$ cat src/rtl/regfile_writeback_arbiter.sv
// Writeback arbiter: ALU and load unit share the single register_file write port.
// Define WB_RR_EN for round-robin arbitration; default is MEM priority with ALU starvation override.
module regfile_writeback_arbiter #(
  parameter int DATA_WIDTH   = 32,
  parameter int ADDR_WIDTH   = 4,
  parameter int STARVE_LIMIT = 4
) (
  input  logic                       clk,
  input  logic                       reset_n,
  input  logic                       alu_valid,
  output logic                       alu_ready,
  input  logic [ADDR_WIDTH-1:0]      alu_rd,
  input  logic [DATA_WIDTH-1:0]      alu_data,
  input  logic                       mem_valid,
  output logic                       mem_ready,
  input  logic [ADDR_WIDTH-1:0]      mem_rd,
  input  logic [DATA_WIDTH-1:0]      mem_data,
  input  logic                       issue_valid,
  input  logic [ADDR_WIDTH-1:0]      issue_rd,
  input  logic [ADDR_WIDTH-1:0]      a_select,
  input  logic [ADDR_WIDTH-1:0]      b_select,
  output logic [DATA_WIDTH-1:0]      wr_data,
  output logic [ADDR_WIDTH-1:0]      wr_select,
  output logic                       wr_enable,
  output logic [(1<<ADDR_WIDTH)-1:0] busy,
  output logic                       hazard_a,
  output logic                       hazard_b
);

  localparam int NUM_REGS = 1 << ADDR_WIDTH;

  typedef enum logic [1:0] {
    GNT_NONE = 2'd0,
    GNT_ALU  = 2'd1,
    GNT_MEM  = 2'd2
  } grant_e;

  logic                  alu_hold_v;
  logic [ADDR_WIDTH-1:0] alu_hold_rd;
  logic [DATA_WIDTH-1:0] alu_hold_data;
  logic                  mem_hold_v;
  logic [ADDR_WIDTH-1:0] mem_hold_rd;
  logic [DATA_WIDTH-1:0] mem_hold_data;

  grant_e                grant;
  logic                  alu_take;
  logic                  mem_take;
  logic [NUM_REGS-1:0]   set_mask;
  logic [NUM_REGS-1:0]   clr_mask;

`ifdef WB_RR_EN
  // rr_ptr = 0 favours ALU, 1 favours MEM; it always points away from the last winner.
  logic rr_ptr;

  always_comb begin
    grant = GNT_NONE;
    if (alu_hold_v && mem_hold_v) grant = rr_ptr ? GNT_MEM : GNT_ALU;
    else if (alu_hold_v)          grant = GNT_ALU;
    else if (mem_hold_v)          grant = GNT_MEM;
  end

  always_ff @(posedge clk or negedge reset_n) begin
    if (!reset_n)              rr_ptr <= 1'b0;
    else if (grant == GNT_ALU) rr_ptr <= 1'b1;
    else if (grant == GNT_MEM) rr_ptr <= 1'b0;
  end
`else
  localparam int CNT_W = $clog2(STARVE_LIMIT + 1);

  logic [CNT_W-1:0] starve_cnt;
  logic             alu_starved;

  assign alu_starved = (starve_cnt >= CNT_W'(STARVE_LIMIT));

  // NOTE: every signal written in always_comb gets a default first, so no path can infer a latch.
  always_comb begin
    grant = GNT_NONE;
    if (mem_hold_v && !(alu_hold_v && alu_starved)) grant = GNT_MEM;
    else if (alu_hold_v)                            grant = GNT_ALU;
  end

  // Counts consecutive cycles a waiting ALU entry lost to MEM.
  // NOTE: sequential state is updated with non-blocking assignments only.
  always_ff @(posedge clk or negedge reset_n) begin
    if (!reset_n)                              starve_cnt <= '0;
    else if (!alu_hold_v || grant == GNT_ALU)  starve_cnt <= '0;
    else if (grant == GNT_MEM)                 starve_cnt <= starve_cnt + 1'b1;
  end
`endif

  // A slot accepts when empty or when its current entry drains this cycle.
  assign alu_ready = reset_n && (!alu_hold_v || (grant == GNT_ALU));
  assign mem_ready = reset_n && (!mem_hold_v || (grant == GNT_MEM));
  assign alu_take  = alu_valid && alu_ready;
  assign mem_take  = mem_valid && mem_ready;

  always_ff @(posedge clk or negedge reset_n) begin
    if (!reset_n) begin
      alu_hold_v <= 1'b0;
      mem_hold_v <= 1'b0;
    end else begin
      if (alu_take)              alu_hold_v <= 1'b1;
      else if (grant == GNT_ALU) alu_hold_v <= 1'b0;
      if (mem_take)              mem_hold_v <= 1'b1;
      else if (grant == GNT_MEM) mem_hold_v <= 1'b0;
    end
  end

  // NOTE: hold payloads are qualified by their valid bits, so they carry no reset.
  always_ff @(posedge clk) begin
    if (alu_take) begin
      alu_hold_rd   <= alu_rd;
      alu_hold_data <= alu_data;
    end
    if (mem_take) begin
      mem_hold_rd   <= mem_rd;
      mem_hold_data <= mem_data;
    end
  end

  // Registered write port; select/data hold their last values when idle.
  always_ff @(posedge clk or negedge reset_n) begin
    if (!reset_n) begin
      wr_enable <= 1'b0;
      wr_select <= '0;
      wr_data   <= '0;
    end else begin
      unique case (grant)
        GNT_ALU: begin
          wr_enable <= 1'b1;
          wr_select <= alu_hold_rd;
          wr_data   <= alu_hold_data;
        end
        GNT_MEM: begin
          wr_enable <= 1'b1;
          wr_select <= mem_hold_rd;
          wr_data   <= mem_hold_data;
        end
        default: wr_enable <= 1'b0;
      endcase
    end
  end

  // A grant keeps busy set while the other slot still owes a write to the same register.
  always_comb begin
    clr_mask = '0;
    set_mask = '0;
    if (grant == GNT_ALU && !(mem_hold_v && mem_hold_rd == alu_hold_rd))
      clr_mask[alu_hold_rd] = 1'b1;
    if (grant == GNT_MEM && !(alu_hold_v && alu_hold_rd == mem_hold_rd))
      clr_mask[mem_hold_rd] = 1'b1;
    if (issue_valid)
      set_mask[issue_rd] = 1'b1;
  end

  always_ff @(posedge clk or negedge reset_n) begin
    if (!reset_n) busy <= '0;
    else          busy <= (busy & ~clr_mask) | set_mask;
  end

  assign hazard_a = busy[a_select];
  assign hazard_b = busy[b_select];

endmodule

$ cat config.mk
export PLATFORM = ihp-sg13g2
export DESIGN_NAME = regfile_writeback_arbiter
export DESIGN_NICKNAME = d
export VERILOG_FILES = /design/src/rtl/regfile_writeback_arbiter.sv
export SDC_FILE = /design/constraint.sdc
export NUM_CORES = 1
export LEC_CHECK = 0
export BUFFER_PORTS_ARGS = -buffer_cell sg13g2_buf_1
export CORE_MARGIN = 18
export CORE_UTILIZATION = 45
export DETAILED_ROUTE_END_ITERATION = 7
export PLACE_DENSITY = 0.71
export SLEW_MARGIN = 20
export SYNTH_ARGS = -nofsm -noshare
export SYNTH_HDL_FRONTEND = slang
export SYNTH_SLANG_ARGS = --single-unit
export TNS_END_PERCENT = 50
$ cat constraint.sdc
create_clock -name clk -period 1.39 [get_ports clk]
set_input_delay 0.2085 -clock clk [delete_from_list [all_inputs] [get_ports clk]]
set_output_delay 0.2085 -clock clk [all_outputs]
set_load 0.05 [all_outputs]
**Yosys cells after proc, flatten, opt, wreduce, memory -nomap -nowiden**

Index checks and enable logic that the tools add are counted.

- Input port bits: 89
- Flip-flop bits (word level): 130
- Output and inout bits: 57

- $lt $le $gt $ge: 9
- Add/subtract/negate cells: 1
- Reduce and logical (&&, ||, !) cells: 25
- Eq/ne operators: 4
- Mux-type cells: 24
- Bitwise operators: 4

Operators with widths:

| operator | number |
|---|---|
| $pmux 32 s2 | 1 |
| $mux 16 | 3 |
| $or 16x16->16 | 2 |
| $lt 4x5->1 const B | 5 |
| $and 16x16->16 | 1 |
| $not 16->16 | 1 |
| $logic_and 1x1->1 | 13 |
| $demux 1 s4 | 3 |
| $ge 4x1->1 const B | 3 |
| $mux 1 | 11 |
| $bmux 1 s4 | 2 |
| $eq 4x4->1 | 2 |
| $pmux 4 s2 | 1 |
| $reduce_bool 2->1 | 4 |
| $mux 3 | 2 |
| $logic_not 1->1 | 5 |
| $add 3x1->3 const B | 1 |
| $ge 3x3->1 const B | 1 |
| $eq 2x1->1 const B | 1 |
| $eq 2x2->1 const B | 1 |
| $logic_or 1x1->1 | 2 |
| $mux 2 | 1 |
| $reduce_or 2->1 | 1 |

**Depth between registers and ports, before layout**

Gate-level depths: netlist of run 1.

- Depth after elaboration: 13
- Gate-level depth with buffers: 7

**Least setup slack after synthesis of run 1**

OpenSTA, ideal clock, no wires.

- Kind: input-to-output
- Start point: input a_select[0]
- End point: output hazard_a
- Path buffers: 1
- Data arrival time: 0.951 ns
- Stages: 3
- Setup slack: 0.231 ns
- Required time: 1.182 ns
- Path through: buf_1 -> mux4_1 -> mux4_1

- Longest elaborated chain between the ends: 2

RTL lines:

| element | line | text |
|---|---|---|
| start: declaration | 20 | `input logic [ADDR_WIDTH-1:0] a_select,` |
| $bmux 1 s4 | 161 | `assign hazard_a = busy[a_select];` |
| $mux 1 (implied by the code) | 161 |  |
| end: declaration | 26 | `output logic hazard_a,` |

Every way passes these cells. The select of a mux whose other input is x is not followed.

**Final worst setup path of run 1**

- Start point: register busy[14]
- End point: output hazard_b

- Longest elaborated chain between the ends: 2

RTL lines:

| element | line | text |
|---|---|---|
| start: declaration | 25 | `output logic [(1<<ADDR_WIDTH)-1:0] busy,` |
| start signal: assignment | 158 | `else busy <= (busy & ~clr_mask) \| set_mask;` |
| $bmux 1 s4 | 162 | `assign hazard_b = busy[b_select];` |
| $mux 1 (implied by the code) | 162 |  |
| end: declaration | 27 | `output logic hazard_b` |

Every way passes these cells. The select of a mux whose other input is x is not followed.

==> results.tsv, run 1 <==
metric	value	unit
overflow	0	
die_w	196	µm
antenna_found_initial	0	
synth-simple-area-share	8.80	%
status	finished with violations	
drc	0	
crit_required	1.18	ns
via_per_inst	5.89	
syn_area	11500	µm²
syn_inst	545	
period_share	95.1	%
drv_cap	0	
fin_cells	830	
io_buffers	145	
grt_start_max_net_pins	17	
place_area	13000	µm²
drv_fanout	1	
hold_path_class	input pin to flip-flop	
ir_drop	18000	µV
muxShareOfSynthArea	20.0	%
rows	42	
dp_cells	774	
htreeDepth	5	
ios	146	
drt_iter0_markers	346	
clock_sinks	130	
cts_tree	done	
rsz0062_at_grt	no	
syn_area_per_cell	21.2	µm²
totalWireLength	24500	µm
final_util	57.8	%
finClkSkew	0.00403	ns
worst_pin_slew	0.342	ns
ys_seq_elements	130	
critPathArrivalTime	1.11	ns
design_area	14600	µm²
fin_setup_tns	0	ns
min_period	1.32	ns
fp.coreArea	25300	µm²
slew_violations	0	
max_freq	0.756	GHz
synth_compound_area_share	8.53	%
worst-setup-path-type	flip-flop to output pin	
grt_pass1_vias	5275	
ys_types	31	
violations	max-fanout violations	
synth-xor-area-share	0.629	%
clock_latency	0.37	ns
ys_seq_area_share	55.2	%
clk_path_buf_depth	3	
fp.dieArea	38400	µm²
leakagePower	777	nW
die_h	196	µm
syn_to_final_growth	26.8	%
drive_above_1_share	8.67	%
clk_pin_slew	0.02	ns
synth_comb_area_leader	multiplexers	
critPathCaptureType	output pin	
tap_cells	0	
synth_ff_type	dfrbpq_1	
place_hpwl	19200	µm
vias	4886	
grt_pass1_wl	37900	µm
crit_chain	mux4_1 > mux4_1 > buf_4	
yosysWarnings	1	
cts-buffers-inserted	49	
wl_per_cell	29.5	µm
whs	0.0281	ns
power_density	926	nW/µm²
track_usage	8.71	%
n_antenna_cell	0	
initial_utilization	45.6	%
path_common_cell	mux4_1	
cpPeakStageDelay	0.22	ns
dr.pass1.iters	4	
clock-root-buffer	buf_8	
crit_slowest_cell	mux4_1	
nets	919	
ant_nets	0	
gp_congestion	0.567	
relSlewSlack	86.3	%
cp-start-kind	flip-flop	
setup_viol	0	
crit_path_max_fanout	4	
hold_viol_final	0	
-- cell type report --
cell class	count	area, µm²
Clock buffer	49	1500
Clock inverter	2	10.9
Fill cell	1299	10700
Inverter	39	212
Multi-Input combinational cell	336	4380
Sequential cell	130	6370
Tie cell	72	523
Timing Repair Buffer	202	1610
-- cells by family after synthesis --
family,Yosys count
muxes,116
other,1
AOI/OAI and AO/OA,92
DFF,130
xor gates and xnor gates,5
buffers and inverters,78
and+or+nand+nor,123
-- layer usage --
metal	global-route usage, %	routed length [µm]	share of wire, %
Metal4	0.207	733	3.0
Metal5	0	0	0
Metal2	22.6	13200	54
Metal3	13.2	10500	43
-- sequential cells by signal, indices dropped and copies added, names as in the netlist --
signal and count:
alu_hold_data 32, alu_hold_rd 4, alu_hold_v 1, busy 16
mem_hold_data 32, mem_hold_rd 4, mem_hold_v 1, starve_cnt 3
wr_data 32, wr_enable 1, wr_select 4
-- through the flow --
step                      total power, W  setup WS, ns
after floorplan                  0.00813         0.231
after global placement           0.00871         0.161
after detailed placement         0.00879        0.0934
after CTS                         0.0136        0.0167
after global routing              0.0140       0.00196
final                             0.0135        0.0679
-- critical path, delay by kind of cell, from the launching register on --
family   cells  cell delay, ns
flops        1            0.21
mux          2            0.42
buf+inv      1            0.11
-- layout by cell type (no fill, tap or decap) --
master,instances
a21oi_1,2
buf_1,180
buf_8,36
mux4_1,10
a221oi_1,16
dlygate4sd3_1,3
buf_16,16
a22oi_1,35
nor4_2,1
nand3b_1,2
or2_1,2
nand4_1,2
mux2_1,105
inv_1,41
buf_4,8
nor2_1,60
nand2_1,16
nor2b_1,4
and4_1,1
nand2_2,1
nor4_1,3
buf_2,8
and2_1,3
nor2b_2,1
tiehi,72
xnor2_1,1
mux2_2,1
nand3_1,7
dfrbpq_1,130
o21ai_1,39
nor3_1,14
nand2b_1,6
xor2_1,4
-- synthesized netlist by cell type, types with 2 or more instances --
cell / count / area (µm²)
dfrbpq_1: 130 / 6370
nand2b_1: 6 / 54.4
nor2b_1: 5 / 45.4
nand4_1: 2 / 21.8
nor3_1: 14 / 127
buf_4: 8 / 116
buf_1: 12 / 87.1
nand2_1: 16 / 116
o21ai_1: 39 / 354
and2_1: 3 / 27.2
inv_1: 39 / 212
xor2_1: 4 / 58.1
a22oi_1: 35 / 380
mux4_1: 10 / 381
nand3_1: 7 / 63.5
buf_8: 8 / 189
a221oi_1: 16 / 232
a21oi_1: 2 / 18.1
buf_2: 9 / 81.6
nand3b_1: 2 / 25.4
buf_16: 2 / 90.7
nor4_1: 3 / 32.7
nor2_1: 60 / 435
or2_1: 2 / 18.1
mux2_1: 105 / 1910
-- where the power goes --
part           internal (W)  total, W  switching, W
Sequential          0.00600   0.00642      0.000413
Clock               0.00341   0.00477       0.00136
Combinational      0.000861   0.00235       0.00149
Total                0.0103    0.0135       0.00327
-- worst paths after layout --
check	start	end	slack, ns	cells past startpoint
worst min register to register	starve_cnt[0]	starve_cnt[0]	0.28	1
worst min-delay path	mem_data[16]	mem_hold_data[16]	0.03	2
min in group asynchronous	reset_n	wr_data[16]	0.19	2
worst max-delay path	busy[14]	hazard_b	0.07	3
max in group asynchronous	reset_n	wr_data[28]	0.61	4
worst max register to register	alu_hold_rd[3]	busy[15]	0.12	4
-- what timing repair did --
action	in CTS	in global routing
hold buffers	0	3
setup buffers	0	2
resized for setup	2	3
endpoints found under the setup margin	2	8
hold endpoints to repair	0	3
cloned	0	0
pin swaps	0	3
No activity file was read; power rests on OpenSTA's default activity.
==> run 2: changes to the inputs <==
Settings changed: BUFFER_PORTS_ARGS -buffer_cell sg13g2_buf_1 to not set, DONT_BUFFER_PORTS set to 1, PLACE_DENSITY 0.71 to 0.61.
==> results.tsv, run 2 (synthesis gave the netlist of run 1 again) <==
metric	value	unit	change
crit_family	multiplexers		unchanged
wl_per_cell	32.2	µm	was 29.5 µm
dr.pass1.iters	4		unchanged
clk_pin_slew	0.02	ns	about the same
dr_wl_metal3	11200	µm	was 10500 µm
min_period	1.34	ns	was 1.32 ns
cpPeakStageDelay	0.34	ns	was 0.22 ns
fp.dieArea	38400	µm²	unchanged
period_share	96.3	%	was 95.1%
reg2reg_depth	4		unchanged
violations	max-fanout violations		unchanged
drv_cap	0		unchanged
reg_top3	alu_hold_data (32), mem_hold_data (32), wr_data (32)		unchanged
layout_commonest_cell	dfrbpq_1		was buf_1
clock_latency	0.36	ns	was 0.37 ns
fin_setup_tns	0	ns	unchanged
worst-setup-path-type	flip-flop to output pin		unchanged
drt-metal2-wl	13000	µm	was 13200 µm
power_density	909	nW/µm²	was 926 nW/µm²
dp_cells	636		was 774
track_usage	8.55	%	was 8.71%
worst_pin_slew	0.395	ns	was 0.342 ns
relSlewSlack	84.3	%	was 86.3%
crit_slowest_cell	mux4_1		unchanged
finClkSkew	0.00498	ns	was 0.00403 ns
fin_cells	770		was 830
die_h	196	µm	unchanged
n_antenna_cell	0		unchanged
route.metal4.wl	639	µm	was 733 µm
clk_path_buf_depth	3		unchanged
place_hpwl	18000	µm	was 19200 µm
grt_pass1_vias	4951		was 5275
cts-buffers-inserted	49		unchanged
fp.coreArea	25300	µm²	unchanged
crit_chain	mux4_1 > mux4_1		was mux4_1 > mux4_1 > buf_4
rows	42		unchanged
cts_tree	done		unchanged
drive_above_1_share	8.70	%	was 8.67%
hold_path_class	input pin to flip-flop		unchanged
io_buffers	0		was 145
overflow	0		unchanged
design_area	14800	µm²	was 14600 µm²
drv_fanout	1		unchanged
path_common_cell	mux4_1		unchanged
critPathCaptureType	output pin		unchanged
status	finished with violations		unchanged
maxUsedRoutingLayer	Metal4		unchanged
hold_viol_final	0		unchanged
ios	146		unchanged
grt_start_max_net_pins	26		was 17
htreeDepth	5		unchanged
max_freq	0.747	GHz	was 0.756 GHz
gp_congestion	0.571		was 0.567
crit_path_max_fanout	4		unchanged
die_w	196	µm	unchanged
critPathArrivalTime	1.13	ns	was 1.11 ns
vias	4652		was 4886
cp.depth	2		was 3
via_per_inst	6.04		was 5.89
cp_num_buf_inv	0		was 1
drt_iter0_markers	258		was 346
nets	859		was 919
totalWireLength	24800	µm	was 24500 µm
antenna_found_initial	0		unchanged
cts_setup_buffers	0		unchanged
rsz0062_at_grt	yes		was no
ir_drop	16500	µV	was 18000 µV
initial_utilization	45.6	%	unchanged
cp-start-kind	flip-flop		unchanged
layout_common_cells	dfrbpq_1 (129), mux2_1 (105), dlygate4sd3_1 (75), tiehi (72), nor2_1 (60)		was buf_1 (180), dfrbpq_1 (130), mux2_1 (105), tiehi (72), nor2_1 (60)
crit_required	1.18	ns	about the same
slew_violations	0		unchanged
ant_nets	0		unchanged
fillers	1238		was 1299
clock_sinks	130		unchanged
clock-root-buffer	buf_8		unchanged
tap_cells	0		unchanged
drc	0		unchanged
grt_pass1_wl	36800	µm	was 37900 µm
setup_viol	0		unchanged
min_path_cells	3		was 2
leakagePower	789	nW	was 777 nW
syn_to_final_growth	28.2	%	was 26.8%
place_area	12000	µm²	was 13000 µm²
[run 2: changes by cell type in the layout (fill, tap and decap cells not counted), sizes merged]
cell / change
buf: -132
dlygate4sd3: +72
[run 2: report_power, final]
part | switching, W | internal, W
registers | 0.000825 | 0.00601
logic | 0.00101 | 0.000820
clock network | 0.00136 | 0.00341
total | 0.00320 | 0.0102
[run 2: metrics by stage]
step / total power [W] / util (%) / hold WS (ns) / setup WS [ns]
floorplan: 0.00813 / - / 0.252 / 0.231
global placement: 0.00848 / 47.3 / 0.267 / 0.108
detailed placement: 0.00854 / 47.3 / 0.280 / 0.0376
CTS: 0.0135 / 58.1 / 0.0104 / 0.00986
global route: 0.0139 / 58.4 / 0.00735 / -0.00812
finish: 0.0134 / 58.4 / 0.0305 / 0.0516
[run 2: metal layers]
layer,up-vias,global-route usage (%)
Metal1,2431,-
Metal3,87,13.8
Metal5,-,0
Metal4,0,0.173
Metal2,2134,21.1
[run 2: cell type report]
cell class | count | area, µm² | area share, %
clock inverter | 2 | 10.9 | 0.0737
tie | 72 | 523 | 3.54
multi-input combinational | 336 | 4380 | 29.7
sequential | 130 | 6370 | 43.1
clock buffer | 49 | 1500 | 10.2
inverter | 39 | 212 | 1.44
timing repair buffer | 142 | 1770 | 12.0
[run 2: worst reg2reg max path, stage delays in order (launching register included)]
cell      delay [ns]
dfrbpq_1        0.26
xor2_1          0.16
nor4_2          0.24
o21ai_1         0.27
a221oi_1        0.21
[run 2: repair_timing]
| action | 4_1_cts | 5_1_grt |
|---|---|---|
| hold buffers | 75 | 0 |
| endpoints found under the hold margin | 97 | 0 |
| resized for setup | 0 | 8 |
| endpoints found under the setup margin | 0 | 37 |
[run 2: path summary, 6_finish.rpt]
| path | startpoint | to | slack, ns |
|---|---|---|---|
| setup / recovery | busy[15] | hazard_b | 0.05 |
| hold / removal | issue_rd[1] | busy[4] | 0.03 |
| setup reg to reg | alu_hold_rd[3] | busy[8] | 0.09 |
| hold reg to reg | starve_cnt[0] | starve_cnt[0] | 0.28 |
| max in group asynchronous | reset_n | wr_data[15] | 0.26 |
| min in group asynchronous | reset_n | wr_data[13] | 0.51 |
==> run 3: changes to the inputs <==
Settings changed: RECOVER_POWER set to 100.
==> results.tsv, run 3 (synthesis gave the netlist of run 1 again) <==
metric	value	unit	change
status	finished with violations		unchanged
violations	max-fanout violations		unchanged
critPathArrivalTime	1.13	ns	about the same
power_density	910	nW/µm²	was 909 nW/µm²
rows	42		unchanged
critPathCaptureType	output pin		unchanged
slew_violations	0		unchanged
place_hpwl	18000	µm	unchanged
finClkSkew	0.00499	ns	was 0.00498 ns
worst_pin_slew	0.395	ns	about the same
grt_pass1_wl	36800	µm	unchanged
max_freq	0.747	GHz	about the same
initial_utilization	45.6	%	unchanged
p_int	0.0102	W	about the same
cp-start-kind	flip-flop		unchanged
dp_slack	0.0376	ns	unchanged
fp.dieArea	38400	µm²	unchanged
track_usage	8.55	%	unchanged
clockPowerShare	35.5	%	about the same
ios	146		unchanged
leakagePower	788	nW	was 789 nW
setup_ws	0.0517	ns	was 0.0516 ns
n_antenna_cell	0		unchanged
htreeDepth	5		unchanged
layout_common_cells	dfrbpq_1 (129), mux2_1 (105), dlygate4sd3_1 (75), tiehi (72), nor2_1 (60)		unchanged
totalWireLength	24800	µm	unchanged
ant_nets	0		unchanged
antenna_found_initial	0		unchanged
crit_path_max_fanout	4		unchanged
cts-buffers-inserted	49		unchanged
reg_top3	alu_hold_data (32), mem_hold_data (32), wr_data (32)		unchanged
gp_congestion	0.571		unchanged
dr.pass1.iters	4		unchanged
period_share	96.3	%	about the same
relSlewSlack	84.3	%	about the same
grt_pass1_vias	4951		unchanged
via_per_inst	6.06		was 6.04
die_h	196	µm	unchanged
drv_fanout	1		unchanged
rsz0062_at_grt	yes		unchanged
tap_cells	0		unchanged
design_area	14800	µm²	about the same
pwr-share-seq	50.9	%	about the same
wl_per_cell	32.2	µm	unchanged
cts_setup_buffers	0		unchanged
p_sw_share	23.8	%	about the same
totalPowerFinal	0.0134	W	about the same
drc	0		unchanged
drt_iter0_markers	255		was 258
worst-setup-path-type	flip-flop to output pin		unchanged
io_buffers	0		unchanged
cts_tree	done		unchanged
clock_sinks	130		unchanged
clock_latency	0.36	ns	about the same
nets	859		unchanged
hold_viol_final	0		unchanged
crit_required	1.18	ns	about the same
clk_path_buf_depth	3		unchanged
vias	4666		was 4652
place_area	12000	µm²	unchanged
setup_viol	0		unchanged
die_w	196	µm	unchanged
ir_drop	16500	µV	about the same
clk_pin_slew	0.02	ns	about the same
overflow	0		unchanged
grt_start_max_net_pins	26		unchanged
fp.coreArea	25300	µm²	unchanged
layout_commonest_cell	dfrbpq_1		unchanged
hold_path_class	input pin to flip-flop		unchanged
clock-root-buffer	buf_8		unchanged
syn_to_final_growth	28.0	%	was 28.2%
p_comb_share	13.6	%	about the same
min_period	1.34	ns	about the same
drv_cap	0		unchanged
drive_above_1_share	8.18	%	was 8.70%
power.switching	0.00320	W	about the same
-- run 3: changes by cell type in the layout (fill, tap and decap cells not counted) --
cell	change
buf_2	-4
buf_8	-1
buf_1	+4
buf_4	+1
-- run 3: power by group through the flow --
stage          registers, W  clock network, W  logic [W]
3_3_place_gp        0.00687                 0    0.00162
6_report            0.00683           0.00477    0.00183
4_1_cts             0.00686           0.00482    0.00182
3_5_place_dp        0.00688                 0    0.00166
2_1_floorplan       0.00702                 0    0.00111
5_1_grt             0.00692           0.00501    0.00198
-- run 3: per-layer routing --
metal	vias to the layer above	GRT usage, %	wire length (µm)
Metal5	-	0	0
Metal4	0	0.173	578
Metal3	85	13.8	11200
Metal2	2148	21.1	13100
Metal1	2433	-	-
-- run 3: cell type report --
| type | count | area [µm²] |
|---|---|---|
| tie cells | 72 | 523 |
| repair buffers | 142 | 1760 |
| clock buffers | 49 | 1500 |
| flip-flops and latches | 130 | 6370 |
| fillers | 1244 | 10500 |
| multi-input cells | 336 | 4380 |
| inverters | 39 | 212 |
| clock inverters | 2 | 10.9 |
-- run 3: metrics by stage --
| step | setup TNS (ns) | utilization [%] | instances | hold WS, ns |
|---|---|---|---|---|
| CTS | 0 | 58.1 | 762 | 0.0104 |
| finish | 0 | 58.3 | 770 | 0.0303 |
| detailed placement | 0 | 47.3 | 636 | 0.280 |
| global route | -0.0110 | 58.3 | 770 | 0.00735 |
| floorplan | 0 | - | 616 | 0.252 |
| global placement | 0 | 47.3 | 636 | 0.267 |
-- run 3: worst paths after layout --
check | from | slack [ns] | endpoint | cells after the start
max | busy[15] | 0.05 | hazard_b | 2
min | issue_rd[1] | 0.03 | busy[4] | 3
max reg2reg | alu_hold_rd[3] | 0.09 | busy[8] | 4
min reg2reg | starve_cnt[0] | 0.28 | starve_cnt[0] | 1
max in group asynchronous | reset_n | 0.26 | wr_data[15] | 3
min in group asynchronous | reset_n | 0.51 | wr_data[13] | 1
-- run 3: timing repair --
item / CTS / global route
endpoints found under the hold margin: 97 / 0
endpoints found under the setup margin: 0 / 37
resized for setup: 0 / 8
hold buffers: 75 / 0
-- run 3: critical path, stage by stage (launching register included) --
cell and delay, ns:
dfrbpq_1 0.21, mux4_1 0.22, mux4_1 0.34
